===== config.mk =====
export PLATFORM = ihp-sg13g2
export DESIGN_NAME = clock_controller_flat
export DESIGN_NICKNAME = d
export VERILOG_FILES = /design/src/rtl/clock_ctrl_pkg.sv /design/src/rtl/clock_controller_if.sv /design/src/rtl/rising_edge_detect.sv /design/src/rtl/clock_controller.sv /design/src/flat_wrapper.sv
export SDC_FILE = /design/constraint.sdc
export NUM_CORES = 1
export LEC_CHECK = 0
export BUFFER_PORTS_ARGS = -buffer_cell sg13g2_buf_2
export CAP_MARGIN = 10
export CORE_MARGIN = 35
export CORE_UTILIZATION = 49
export CTS_CLUSTER_DIAMETER = 200
export DETAILED_ROUTE_END_ITERATION = 6
export GPL_ROUTABILITY_DRIVEN = 0
export PLACE_DENSITY = 0.72
export SETUP_SLACK_MARGIN = 0.1
export SYNTH_ARGS = -nofsm -noshare
export SYNTH_HDL_FRONTEND = slang
export SYNTH_SLANG_ARGS = --single-unit

===== constraint.sdc =====
create_clock -name clock -period 5.83 [get_ports clock]
set_input_delay 0 -clock clock [delete_from_list [all_inputs] [get_ports clock]]
set_output_delay 0 -clock clock [all_outputs]
set_load 0.02 [all_outputs]

===== src/rtl/clock_ctrl_pkg.sv =====
// clock_ctrl_pkg: shared state encoding for the CPU clock-enable sequencer
package clock_ctrl_pkg;
  localparam logic [1:0] STATE_HALT = 2'd0;
  localparam logic [1:0] STATE_RUN  = 2'd1;
  localparam logic [1:0] STATE_STEP = 2'd2;
  typedef enum logic [1:0] {
    HALT = STATE_HALT,
    RUN  = STATE_RUN,
    STEP = STATE_STEP
  } ctrl_state_t;
endpackage


===== src/rtl/clock_controller_if.sv =====
// clock_controller_if: run/step controls, ratio load port and tick outputs
interface clock_controller_if #(parameter int WIDTH = 32);
  logic             cmd_run;
  logic             step_req;
  logic             cfg_valid;
  logic [WIDTH-1:0] cfg_ratio;
  logic             cfg_ready;
  logic             tick;
  logic [WIDTH-1:0] tick_count;
  logic [1:0]       state;
  modport master (
    output cmd_run, step_req, cfg_valid, cfg_ratio,
    input  cfg_ready, tick, tick_count, state
  );
  modport slave (
    input  cmd_run, step_req, cfg_valid, cfg_ratio,
    output cfg_ready, tick, tick_count, state
  );
endinterface


===== src/rtl/rising_edge_detect.sv =====
// rising_edge_detect: one-cycle pulse on each low-to-high transition of d
module rising_edge_detect (
  input  logic clock,
  input  logic reset_n,
  input  logic d,
  output logic pulse
);
  logic step_prev;
  // remember last level so a held-high input yields only one pulse
  always_ff @(posedge clock or negedge reset_n)
    if (!reset_n) step_prev <= 1'b0;
    else step_prev <= d;
  assign pulse = d & ~step_prev;
endmodule


===== src/rtl/clock_controller.sv =====
// clock_controller: run/halt/single-step sequencer producing a one-cycle CPU tick
module clock_controller
  import clock_ctrl_pkg::*;
#(
  parameter int WIDTH         = 32,
  parameter int DEFAULT_RATIO = 2
) (
  input logic               clock,
  input logic               reset_n,
  clock_controller_if.slave bus
);
  localparam logic [WIDTH-1:0] ONE = WIDTH'(1);
  ctrl_state_t      st;
  logic [WIDTH-1:0] counter;
  logic [WIDTH-1:0] ratio_reg;
  logic [WIDTH-1:0] tick_count;
  logic             step_rise;
  logic             tick;
  logic             load;
  rising_edge_detect u_step (
    .clock   (clock),
    .reset_n (reset_n),
    .d       (bus.step_req),
    .pulse   (step_rise)
  );
  assign tick           = (st != HALT) && (counter == ratio_reg - ONE);
  assign load           = bus.cfg_valid && (st == HALT);
  assign bus.tick       = tick;
  assign bus.cfg_ready  = st == HALT;
  assign bus.tick_count = tick_count;
  assign bus.state      = st;
  // sequencer FSM with period counter, ratio register and tick counter
  always_ff @(posedge clock or negedge reset_n)
    if (!reset_n) begin
      st         <= HALT;
      counter    <= '0;
      ratio_reg  <= WIDTH'(DEFAULT_RATIO);
      tick_count <= '0;
    end else begin
      if (tick) tick_count <= tick_count + ONE;
      if (load) ratio_reg <= (bus.cfg_ratio == '0) ? ONE : bus.cfg_ratio;
      case (st)
        HALT: begin
          counter <= '0;
          if (bus.cmd_run) st <= RUN;
          else if (step_rise) st <= STEP;
        end
        RUN:
          if (!bus.cmd_run) begin
            st      <= HALT;
            counter <= '0;
          end else counter <= tick ? '0 : counter + ONE;
        STEP:
          if (tick) begin
            st      <= HALT;
            counter <= '0;
          end else counter <= counter + ONE;
        default: begin
          st      <= HALT;
          counter <= '0;
        end
      endcase
    end
endmodule


===== src/flat_wrapper.sv =====
// flat-port wrapper written by rule: the top's interface ports become plain ports
module clock_controller_flat import clock_ctrl_pkg::*;
#(
  parameter int WIDTH         = 32,
  parameter int DEFAULT_RATIO = 2
)
  (clock, reset_n, bus_cmd_run, bus_step_req, bus_cfg_valid, bus_cfg_ratio, bus_cfg_ready, bus_tick, bus_tick_count, bus_state);
  clock_controller_if #(.WIDTH(WIDTH)) bus_i ();
  input logic clock;
  input logic reset_n;
  input wire logic [$bits(bus_i.cmd_run)-1:0] bus_cmd_run;
  input wire logic [$bits(bus_i.step_req)-1:0] bus_step_req;
  input wire logic [$bits(bus_i.cfg_valid)-1:0] bus_cfg_valid;
  input wire logic [$bits(bus_i.cfg_ratio)-1:0] bus_cfg_ratio;
  output wire logic [$bits(bus_i.cfg_ready)-1:0] bus_cfg_ready;
  output wire logic [$bits(bus_i.tick)-1:0] bus_tick;
  output wire logic [$bits(bus_i.tick_count)-1:0] bus_tick_count;
  output wire logic [$bits(bus_i.state)-1:0] bus_state;
  assign bus_i.cmd_run = bus_cmd_run;
  assign bus_i.step_req = bus_step_req;
  assign bus_i.cfg_valid = bus_cfg_valid;
  assign bus_i.cfg_ratio = bus_cfg_ratio;
  assign bus_cfg_ready = bus_i.cfg_ready;
  assign bus_tick = bus_i.tick;
  assign bus_tick_count = bus_i.tick_count;
  assign bus_state = bus_i.state;
  clock_controller #(.WIDTH(WIDTH), .DEFAULT_RATIO(DEFAULT_RATIO)) u_core (.clock(clock), .reset_n(reset_n), .bus(bus_i));
endmodule

==> results of run 1 <==
-- power groups by stage --
stage | Sequential (mW) | Combinational [mW] | Clock [mW]
global route | 1.02 | 0.188 | 0.660
finish | 1.02 | 0.172 | 0.627
floorplan | 1.01 | 0.127 | 0
detailed placement | 1.03 | 0.156 | 0
global placement | 1.02 | 0.152 | 0
CTS | 1.02 | 0.171 | 0.637
-- worst max-delay path: stages (launching register included) --
cell	delay, ns
dfrbpq_1	0.21
or4_1	0.26
or4_1	0.31
buf_1	0.18
nor3_1	0.16
mux2_1	0.14
nand4_1	0.14
or4_1	0.26
or3_1	0.25
nand2_2	0.10
buf_1	0.14
buf_1	0.13
buf_1	0.13
buf_1	0.16
nor2_1	0.07
-- metal layers --
layer	up-vias	track usage, %
Metal1	2263	-
Metal2	1892	13.24
Metal3	75	9.492
Metal4	2	0.07654
Metal5	-	0
-- what timing repair did --
action                    4_1_cts  5_1_grt
resized for setup               0        0
hold endpoints to repair       38        0
hold buffers                   35        0
-- logic make-up (layout without fill, tap and decap cells) --
kind of cell              count (synthesis)  in the layout  share of synthesized area [%]
buffers and inverters                    57            193                          4.809
AOI/OAI and AO/OA                        28             28                          2.647
xor gates and xnor gates                 89             89                          12.82
DFF                                      99             99                          48.15
muxes                                    41             41                          7.385
and+or+nand+nor                         249            249                          24.19
-- worst min-delay path by stage --
stage | startpoint | to | slack [ns] | depth (start not counted)
after floorplan | bus_step_req | u_core.u_step.step_prev | 0.03 | 0
after global placement | bus_step_req | u_core.u_step.step_prev | 0.1 | 1
after detailed placement | bus_step_req | u_core.u_step.step_prev | 0.1 | 1
after CTS | bus_cfg_valid | u_core.ratio_reg[0] | 0.01 | 3
after global routing | bus_cfg_valid | u_core.ratio_reg[0] | 0.04 | 3
final | bus_cfg_valid | u_core.ratio_reg[0] | 0.04 | 3
-- layout by cell type (no fill, tap or decap) --
master,count
nor2_1,56
nor4_1,18
and3_1,8
nor2b_1,10
nand2b_1,11
a21oi_1,15
dlygate4sd3_1,35
o21ai_1,8
or3_1,5
and2_1,9
buf_8,1
xor2_1,23
buf_16,16
buf_2,72
and4_1,4
or4_1,13
nor3_2,3
mux2_1,41
a21o_1,2
buf_1,31
nor3_1,20
xnor2_1,66
a22oi_1,3
nand4_1,20
nand2_1,28
nand2_2,1
dfrbpq_1,99
nand3_1,22
inv_1,38
nand3b_1,6
or2_1,9
nor4_2,6
-- layout make-up --
type / instances / area share (%)
inverter: 25 / 1.134
clock inverter: 13 / 0.5899
timing repair buffer: 138 / 12.09
clock buffer: 17 / 6.247
sequential: 99 / 40.43
multi-input combinational: 407 / 39.51
==> results.sh, run 1 <==
export IMPL_synth_seq_area_share_pct=48.15
export IMPL_clockPowerShare_pct=34.5
export IMPL_metal3_length_um=8858
export IMPL_reg2reg_depth=14
export IMPL_grt_max_degree=17
export IMPL_overflow=0
export IMPL_setup_viol=0
export IMPL_dp_cells=634
export IMPL_wl_per_cell_um=27.12
export IMPL_h_tree_depth=4
export IMPL_via_per_inst=6.054
export IMPL_ys_seq_elements=99
export IMPL_routedLengthmetal2_um=9739
export IMPL_cts_root_buf="buf_8"
export IMPL_clk_insertion_delay_late_ns=0.30
export IMPL_crit_required_ns=6.01
export IMPL_ys_flop_type="dfrbpq_1"
export IMPL_drt_iter0_markers=166
export IMPL_wl_metal4_um=356
export IMPL_worstSetupPathType="reg -> reg"
export IMPL_seqPwrFrac_pct=56.0
export IMPL_drc_errors=0
export IMPL_pre_cts_ws_ns=3.108
export IMPL_syn_to_final_growth_pct=19.07
export IMPL_rr_endpoint="u_core.counter[7]"
export IMPL_synth_common_cells="dfrbpq_1 (99), xnor2_1 (66), nor2_1 (56), mux2_1 (41), nand2_1 (28)"
export IMPL_multi_input_comb_area_mm2=0.004739
export IMPL_post_cts_repair_setup_buffers=0
export IMPL_syn_area_mm2=0.01007
export IMPL_firstDrtPassIters=4
export IMPL_clk_pin_slew_worst_paths_ns=0.03
export IMPL_clock_skew_ns=0.005500
export IMPL_finish_utilization_pct=59.96
export IMPL_grt_pass1_vias=4361
export IMPL_power_density_mw_per_mm2=151.4
export IMPL_yosys_warnings=1
export IMPL_drive_above_1_share_pct=14.16
export IMPL_layout_setup_ws_ns=3.085
export IMPL_syn_nets=600
export IMPL_core_area_mm2=0.02001
export IMPL_io_buffers=72
export IMPL_fin_crit_ns=2.746
export IMPL_grt_antenna_before_repair=0
export IMPL_crit_fanout=8
export IMPL_period_share_pct=47.09
export IMPL_drt_wl_total_um=18960
export IMPL_fin_area_mm2=0.01200
export IMPL_diodes=0
export IMPL_clockBufferDepth=2
export IMPL_final_cells=699
export IMPL_total_power_mw=1.816
export IMPL_synthCells=563
export IMPL_postPlaceCellArea_mm2=0.01060
export IMPL_cts_tree="built"
export IMPL_fanout_violations=1
export IMPL_p_sw_uw=326.1
export IMPL_die_h_um=213.4
export IMPL_cp_end_kind="flop"
export IMPL_relSlewSlack_pct=85.19
export IMPL_swShare_pct=17.96
export IMPL_synthTopCellsByArea="dfrbpq_1 (48%), xnor2_1 (9.5%), mux2_1 (7.4%), nor2_1 (4.0%), xor2_1 (3.3%)"
export IMPL_min_path_type="in -> reg"
export IMPL_cts_buffers=17
export IMPL_worst_pin_slew_ns=0.3714
export IMPL_dp_hpwl_um=14900
export IMPL_crit_path_end="u_core.counter[7]"
export IMPL_yosysMostFrequentCell="dfrbpq_1"
export IMPL_crit_path_start_kind="flop"
export IMPL_peakVddDrop_mv=1.398
export IMPL_nets=725
export IMPL_syn_area_per_cell_um2=17.89
export IMPL_slew_violations=0
export IMPL_clkSinkCount=99
export IMPL_violations="fanout limit"
export IMPL_fmax_mhz=364.2
export IMPL_grt_pass1_wl_um=29710
export IMPL_hold_ws_ns=0.04021
export IMPL_groute_usage_overall_pct=5.610
export IMPL_rows=37
export IMPL_pwr_share_comb_pct=9.5
export IMPL_dr_max_layer_used="Metal5"
export IMPL_p_int_mw=1.489
export IMPL_rsz0062_at_grt="false"
export IMPL_status="finished, violations left"
export IMPL_ios=73
export IMPL_register_area_mm2=0.004850
export IMPL_cp_arrival_ns=2.92
export IMPL_synth_top_area_share_pct=48.15
export IMPL_ys_types=31
export IMPL_vias=4232
export IMPL_r2r_start="u_core.ratio_reg[8]"
export IMPL_nFillCells=1020
export IMPL_nWellTaps=0
export IMPL_start_util_pct=50.35
export IMPL_hold_violations=0
export IMPL_fin_setup_tns_ns=0
export IMPL_reg2reg_slack_ns=3.08
export IMPL_p_leak_nw=578.6
export IMPL_ant_nets=0
export IMPL_die_area_mm2=0.04553
export IMPL_yosysTopAreaCell="dfrbpq_1"
export IMPL_drv_cap=0
export IMPL_die_x_um=213.4
export IMPL_startpoint="u_core.ratio_reg[8]"
Note: power is estimated with default switching activity, not from simulation.
==> inputs of run 2 (changes only) <==
Settings changed: ABC_AREA from default to 1.
Clock period 5.83 ns to 2.9 ns, I/O delays scaled along.
==> run 2 against run 1 <==
  * The run ends with fanout limit, setup timing unresolved
  * Sequential share of layout area fell by 7.3 points
  * Fmax fell by 13%
  * Combinational power rose to 5.0 times the previous value
  * Via count rose by 34%
  * Sequential power rose by 130%
  * Core utilization rose by 8.8 points
  * Global-route usage rose by 0.79 points
  * Critical endpoint is now u_core.counter[4]
  * Highest routed layer is now Metal4
==> results.sh, run 2 <==
export IMPL_p_leak_nw=534.1
export IMPL_drt_iter0_markers=368
export IMPL_crit_top_cell="buf_1"
export IMPL_clk_insertion_delay_late_ns=0.30
export IMPL_clockBufferDepth=2
export IMPL_crit_fanout=2
export IMPL_power_density_mw_per_mm2=301.8
export IMPL_worst_pin_slew_ns=0.3043
export IMPL_cpPeakStageDelay_ns=0.19
export IMPL_rsz0062_at_grt="true"
export IMPL_cts_root_buf="buf_8"
export IMPL_die_x_um=218.6
export IMPL_ys_types=26
export IMPL_slowest_stage="dfrbpq_2"
export IMPL_synth_common_cells="nand2_1 (112), dfrbpq_1 (99), nand2_2 (73), xnor2_1 (69), inv_1 (68)"
export IMPL_final_cell_mix="buf_1 (124), nand2_1 (107), dfrbpq_1 (95)"
export IMPL_multi_input_comb_area_mm2=0.005501
export IMPL_r2r_start="u_core.counter[2]"
export IMPL_min_delay_start="bus_cfg_valid"
export IMPL_ys_flop_type="dfrbpq_1"
export IMPL_drv_cap=0
export IMPL_clockPowerShare_pct=28.6
export IMPL_grt_max_degree=17
export IMPL_rows=38
export IMPL_vias=5670
export IMPL_clock_skew_ns=0.007738
export IMPL_worstSetupPathType="reg -> reg"
export IMPL_register_area_mm2=0.004857
export IMPL_synthTopCellsByArea="dfrbpq_1 (45%), xnor2_1 (9.3%), nand2_1 (7.5%), nand2_2 (7.3%), nand3_1 (5.4%)"
export IMPL_ant_nets=0
export IMPL_cp_top_family="buffers and inverters"
export IMPL_hold_violations=0
export IMPL_h_tree_depth=4
export IMPL_yosysTopAreaCell="dfrbpq_1"
export IMPL_grt_pass1_vias=5516
export IMPL_layout_setup_ws_ns=-0.2637
export IMPL_status="finished, violations left"
export IMPL_drc_errors=0
export IMPL_total_power_mw=4.421
export IMPL_fin_crit_ns=3.164
export IMPL_grt_pass1_wl_um=36130
export IMPL_drive_above_1_share_pct=28.53
export IMPL_synth_top_area_share_pct=44.82
export IMPL_drt_wl_total_um=23970
export IMPL_syn_area_mm2=0.01082
export IMPL_crit_required_ns=3.07
export IMPL_nFillCells=991
export IMPL_pwr_share_comb_pct=19.4
export IMPL_violations="fanout limit, setup timing"
export IMPL_seqPwrFrac_pct=52.0
export IMPL_dp_hpwl_um=16720
export IMPL_min_path_type="in -> reg"
export IMPL_clkSinkCount=99
export IMPL_syn_to_final_growth_pct=35.38
export IMPL_firstDrtPassIters=5
export IMPL_cp_end_kind="flop"
export IMPL_relSlewSlack_pct=87.87
export IMPL_crit_buf_inv=37
export IMPL_synthCells=718
export IMPL_slew_violations=0
export IMPL_start_util_pct=50.79
export IMPL_yosys_warnings=1
export IMPL_p_int_mw=3.343
export IMPL_groute_usage_overall_pct=6.404
export IMPL_fanout_violations=1
export IMPL_nWellTaps=0
export IMPL_wl_per_cell_um=24.00
export IMPL_period_share_pct=109.1
export IMPL_dp_cells=847
export IMPL_die_area_mm2=0.04779
export IMPL_p_sw_mw=1.077
export IMPL_clk_pin_slew_worst_paths_ns=0.03
export IMPL_syn_area_per_cell_um2=15.07
export IMPL_finish_utilization_pct=68.76
export IMPL_synth_seq_area_share_pct=44.82
export IMPL_grt_antenna_before_repair=0
export IMPL_cts_tree="built"
export IMPL_final_common_cell="buf_1"
export IMPL_overflow=0
export IMPL_via_per_inst=5.676
export IMPL_cts_buffers=17
export IMPL_final_cells=999
export IMPL_setup_viol=35
export IMPL_ys_seq_elements=99
export IMPL_fmax_mhz=316.1
export IMPL_startpoint="u_core.counter[2]"
export IMPL_core_area_mm2=0.02130
export IMPL_ios=73
export IMPL_die_h_um=218.6
export IMPL_io_buffers=72
export IMPL_peakVddDrop_mv=4.305
export IMPL_yosysMostFrequentCell="nand2_1"
export IMPL_nets=1025
export IMPL_syn_nets=755
export IMPL_cp_arrival_ns=3.33
export IMPL_diodes=0
export IMPL_crit_path_start_kind="flop"
export IMPL_swShare_pct=24.36
## run 2: cell type report
type	instances	share of cell area (%)
multi-input combinational	523	37.55
timing repair buffer	277	21.01
sequential	99	33.16
clock inverter	13	0.4830
inverter	70	2.688
clock buffer	17	5.115
## run 2: worst paths after layout
| check | depth (start not counted) | to | slack, ns |
|---|---|---|---|
| worst min-delay path | 3 | u_core.ratio_reg[13] | 0.05 |
| worst max register to register | 41 | u_core.counter[4] | -0.26 |
| worst max-delay path | 41 | u_core.counter[4] | -0.26 |
| min in group asynchronous | 2 | u_core.bus.tick_count[29] | 0.31 |
| worst min register to register | 2 | u_core.bus.tick_count[12] | 0.31 |
| max in group asynchronous | 5 | u_core.ratio_reg[10] | 1.80 |
## run 2: tightest hold or removal path: stages
cell and delay (ns):
buf_2 0.06, nand2_1 0.15, a21oi_1 0.10
## run 2: per-stage QoR
step	setup WS [ns]	TNS [ns]	hold slack (ns)	cell area (um2)
after global placement	-0.01998	-0.01998	0.09877	11760
final	-0.2637	-3.748	0.04787	14650
after detailed placement	-0.1481	-0.3101	0.09743	11760
after CTS	0.02094	0	0.03238	13970
after global routing	-0.4812	-18.06	0.04555	14650
after floorplan	0.1192	0	0.03223	10830
## run 2: layer usage
| metal | part of all wire, % | up-vias | track usage (%) | wire length, um |
|---|---|---|---|---|
| Metal1 | - | 2931 | - | - |
| Metal2 | 60 | 2581 | 17.67 | 14270 |
| Metal3 | 36 | 158 | 8.773 | 8735 |
| Metal4 | 4.0 | 0 | 0.1164 | 965 |
| Metal5 | 0 | - | 0 | 0 |
## run 2: what timing repair did
item | CTS | global route
setup buffers | 64 | 23
pin swaps | 15 | 15
gates resized for setup | 51 | 70
hold buffers | 35 | 0
endpoints found under the hold margin | 38 | 0
setup endpoints to repair | 37 | 66
## run 2: kinds of logic after synthesis
group / after synthesis / share of synthesized area [%]
AOI/OAI and AO/OA: 35 / 2.934
xor gates and xnor gates: 84 / 11.27
buffers and inverters: 96 / 6.908
DFF: 99 / 44.82
muxes: 4 / 0.6707
and+or+nand+nor: 400 / 33.40
## run 2: power groups by stage
| stage | clock network [mW] | registers (mW) | logic (mW) |
|---|---|---|---|
| floorplan | 0 | 2.28 | 0.573 |
| global placement | 0 | 2.30 | 0.742 |
| detailed placement | 0 | 2.31 | 0.761 |
| CTS | 1.28 | 2.30 | 0.819 |
| global route | 1.33 | 2.32 | 0.959 |
| finish | 1.26 | 2.30 | 0.857 |
==> inputs of run 3 (changes only) <==
Settings changed: ABC_AREA 1 to default.
==> run 3 against run 2 <==
  * The run ends with fanout limit unresolved
  * Clock power hardly changed
  * Worst hold slack worse by 0.026 ns
  * Non-clock buffer count is 136 lower
  * Combinational power is 60% lower
  * Worst setup slack better by 0.53 ns
  * First-iteration DRC count is 55% lower
  * Count of clock-buffer cells in the layout stayed put
  * Sequential power is 11% lower
  * Via count is 23% lower
  * Critical endpoint is now u_core.bus.tick_count[22]
==> results.sh, run 3 (synthesized netlist as in run 1, its figures left out) <==
export IMPL_status="finished, violations left"
export IMPL_violations="fanout limit"
export IMPL_syn_to_final_growth_pct=19.31
export IMPL_cts_root_buf="buf_8"
export IMPL_cp_end_kind="flop"
export IMPL_fin_setup_tns_ns=0
export IMPL_start_util_pct=50.35
export IMPL_crit_chain="or4_1 -> or4_1 -> buf_2 -> nor3_1 -> mux2_1 -> nand4_1 -> or4_1 -> nor4_2 -> buf_1 -> nand4_1 -> xnor2_1"
export IMPL_drive_above_1_share_pct=14.25
export IMPL_clk_pin_slew_worst_paths_ns=0.03
export IMPL_clock_skew_ns=0.003286
export IMPL_cts_tree="built"
export IMPL_die_area_mm2=0.04553
export IMPL_clkSinkCount=99
export IMPL_relSlewSlack_pct=82.96
export IMPL_crit_buf_inv=2
export IMPL_grt_pass1_wl_um=30570
export IMPL_grt_max_degree=17
export IMPL_die_h_um=213.4
export IMPL_drt_iter0_markers=167
export IMPL_ios=73
export IMPL_nets=728
export IMPL_multi_input_comb_area_mm2=0.004739
export IMPL_finish_utilization_pct=60.08
export IMPL_slowest_stage="or4_1"
export IMPL_nWellTaps=0
export IMPL_fanout_violations=1
export IMPL_drv_cap=0
export IMPL_register_area_mm2=0.004850
export IMPL_cts_repair_resize_count=0
export IMPL_min_path_type="in -> reg"
export IMPL_rsz0062_at_grt="false"
export IMPL_final_common_cell="dfrbpq_1"
export IMPL_crit_top_cell="or4_1"
export IMPL_setup_viol=0
export IMPL_clockBufferDepth=2
export IMPL_die_x_um=213.4
export IMPL_vias=4339
export IMPL_wl_per_cell_um=28.09
export IMPL_ant_nets=0
export IMPL_firstDrtPassIters=4
export IMPL_peakVddDrop_mv=9.224
export IMPL_crit_fanout=8
export IMPL_cts_buffers=17
export IMPL_final_cell_mix="dfrbpq_1 (99), buf_2 (73), xnor2_1 (66)"
export IMPL_startpoint="u_core.ratio_reg[8]"
export IMPL_grt_pass1_vias=4479
export IMPL_crit_path_start_kind="flop"
export IMPL_clk_insertion_delay_late_ns=0.30
export IMPL_cpPeakStageDelay_ns=0.33
export IMPL_post_cts_repair_setup_buffers=0
export IMPL_h_tree_depth=4
export IMPL_diodes=0
export IMPL_crit_required_ns=3.08
export IMPL_fmax_mhz=379.5
export IMPL_period_share_pct=90.87
export IMPL_nFillCells=996
export IMPL_grt_antenna_before_repair=0
export IMPL_min_delay_start="bus_cfg_valid"
export IMPL_overflow=0
export IMPL_cp_arrival_ns=2.81
export IMPL_groute_usage_overall_pct=5.803
export IMPL_r2r_start="u_core.ratio_reg[8]"
export IMPL_drc_errors=0
export IMPL_rows=37
export IMPL_slew_violations=0
export IMPL_fin_crit_ns=2.635
export IMPL_cp_top_family="simple AND/OR/NAND/NOR gates"
export IMPL_hold_violations=0
export IMPL_core_area_mm2=0.02001
export IMPL_dp_hpwl_um=15150
export IMPL_io_buffers=72
export IMPL_drt_wl_total_um=19720
export IMPL_power_density_mw_per_mm2=303.7
export IMPL_p_leak_nw=583.3
export IMPL_worstSetupPathType="reg -> reg"
export IMPL_via_per_inst=6.181
export IMPL_worst_pin_slew_ns=0.4272
[run 3: cell count changes in the layout (fill, tap and decap cells not counted), moves of 17 or more]
cell     before  now
mux2_1        4   41
nand2_1     107   28
nor3_2       38    3
nand2_2      78    1
inv_1        80   38
nor2_1       39   56
nor2_2       21    0
buf_2        94   73
nand3_1      64   22
buf_1       124   33
[run 3: report_power, final]
part           internal, mW  switching [mW]
Sequential             1.96          0.0828
Clock                 0.839           0.417
Combinational         0.192           0.156
Total                  2.99           0.655
[run 3: layout make-up]
type	count	area share, %
clock buffers	17	6.235
clock inverters	13	0.5888
inverters	25	1.132
multi-input cells	407	39.43
flip-flops and latches	99	40.35
repair buffers	141	12.26
[run 3: metal layers]
| metal | routed length [um] | GRT usage [%] | vias up |
|---|---|---|---|
| Metal4 | 540 | 0.07654 | 0 |
| Metal1 | - | - | 2276 |
| Metal2 | 10150 | 14.12 | 1977 |
| Metal3 | 9027 | 9.485 | 86 |
| Metal5 | 0 | 0 | - |
[run 3: through the flow]
stage	cells	power (mW)	hold slack, ns	setup WS (ns)	area (um2)
floorplan	563	2.280	0.03223	0.8549	10070
global placement	637	2.362	0.09835	0.4127	10630
detailed placement	637	2.378	0.09946	0.2909	10630
CTS	702	3.671	0.002668	0.2837	12020
global route	702	3.765	0.01319	0.1194	12020
finish	702	3.650	0.02221	0.2649	12020
[run 3: worst reg2reg max path, stage delays in order, from the launching register on]
cell and delay (ns):
dfrbpq_1 0.22, or4_1 0.26, or4_1 0.33, buf_2 0.14, nor3_1 0.15, mux2_1 0.14
nand4_1 0.16, or4_1 0.28, nor4_2 0.33, buf_1 0.21, nand4_1 0.17, xnor2_1 0.12
[run 3: path summary, 6_finish.rpt]
path | to | slack [ns] | cells past startpoint
min in group asynchronous | u_core.ratio_reg[26] | 0.31 | 2
min reg2reg | u_core.bus.tick_count[12] | 0.28 | 1
min | u_core.ratio_reg[22] | 0.02 | 3
max reg2reg | u_core.bus.tick_count[22] | 0.26 | 11
max in group asynchronous | u_core.bus.tick_count[29] | 1.87 | 5
max | u_core.bus.tick_count[22] | 0.26 | 11
[run 3: what timing repair did]
action | CTS | global route
hold buffers | 35 | 0
setup endpoints to repair | 0 | 0
endpoints found under the hold margin | 37 | 0
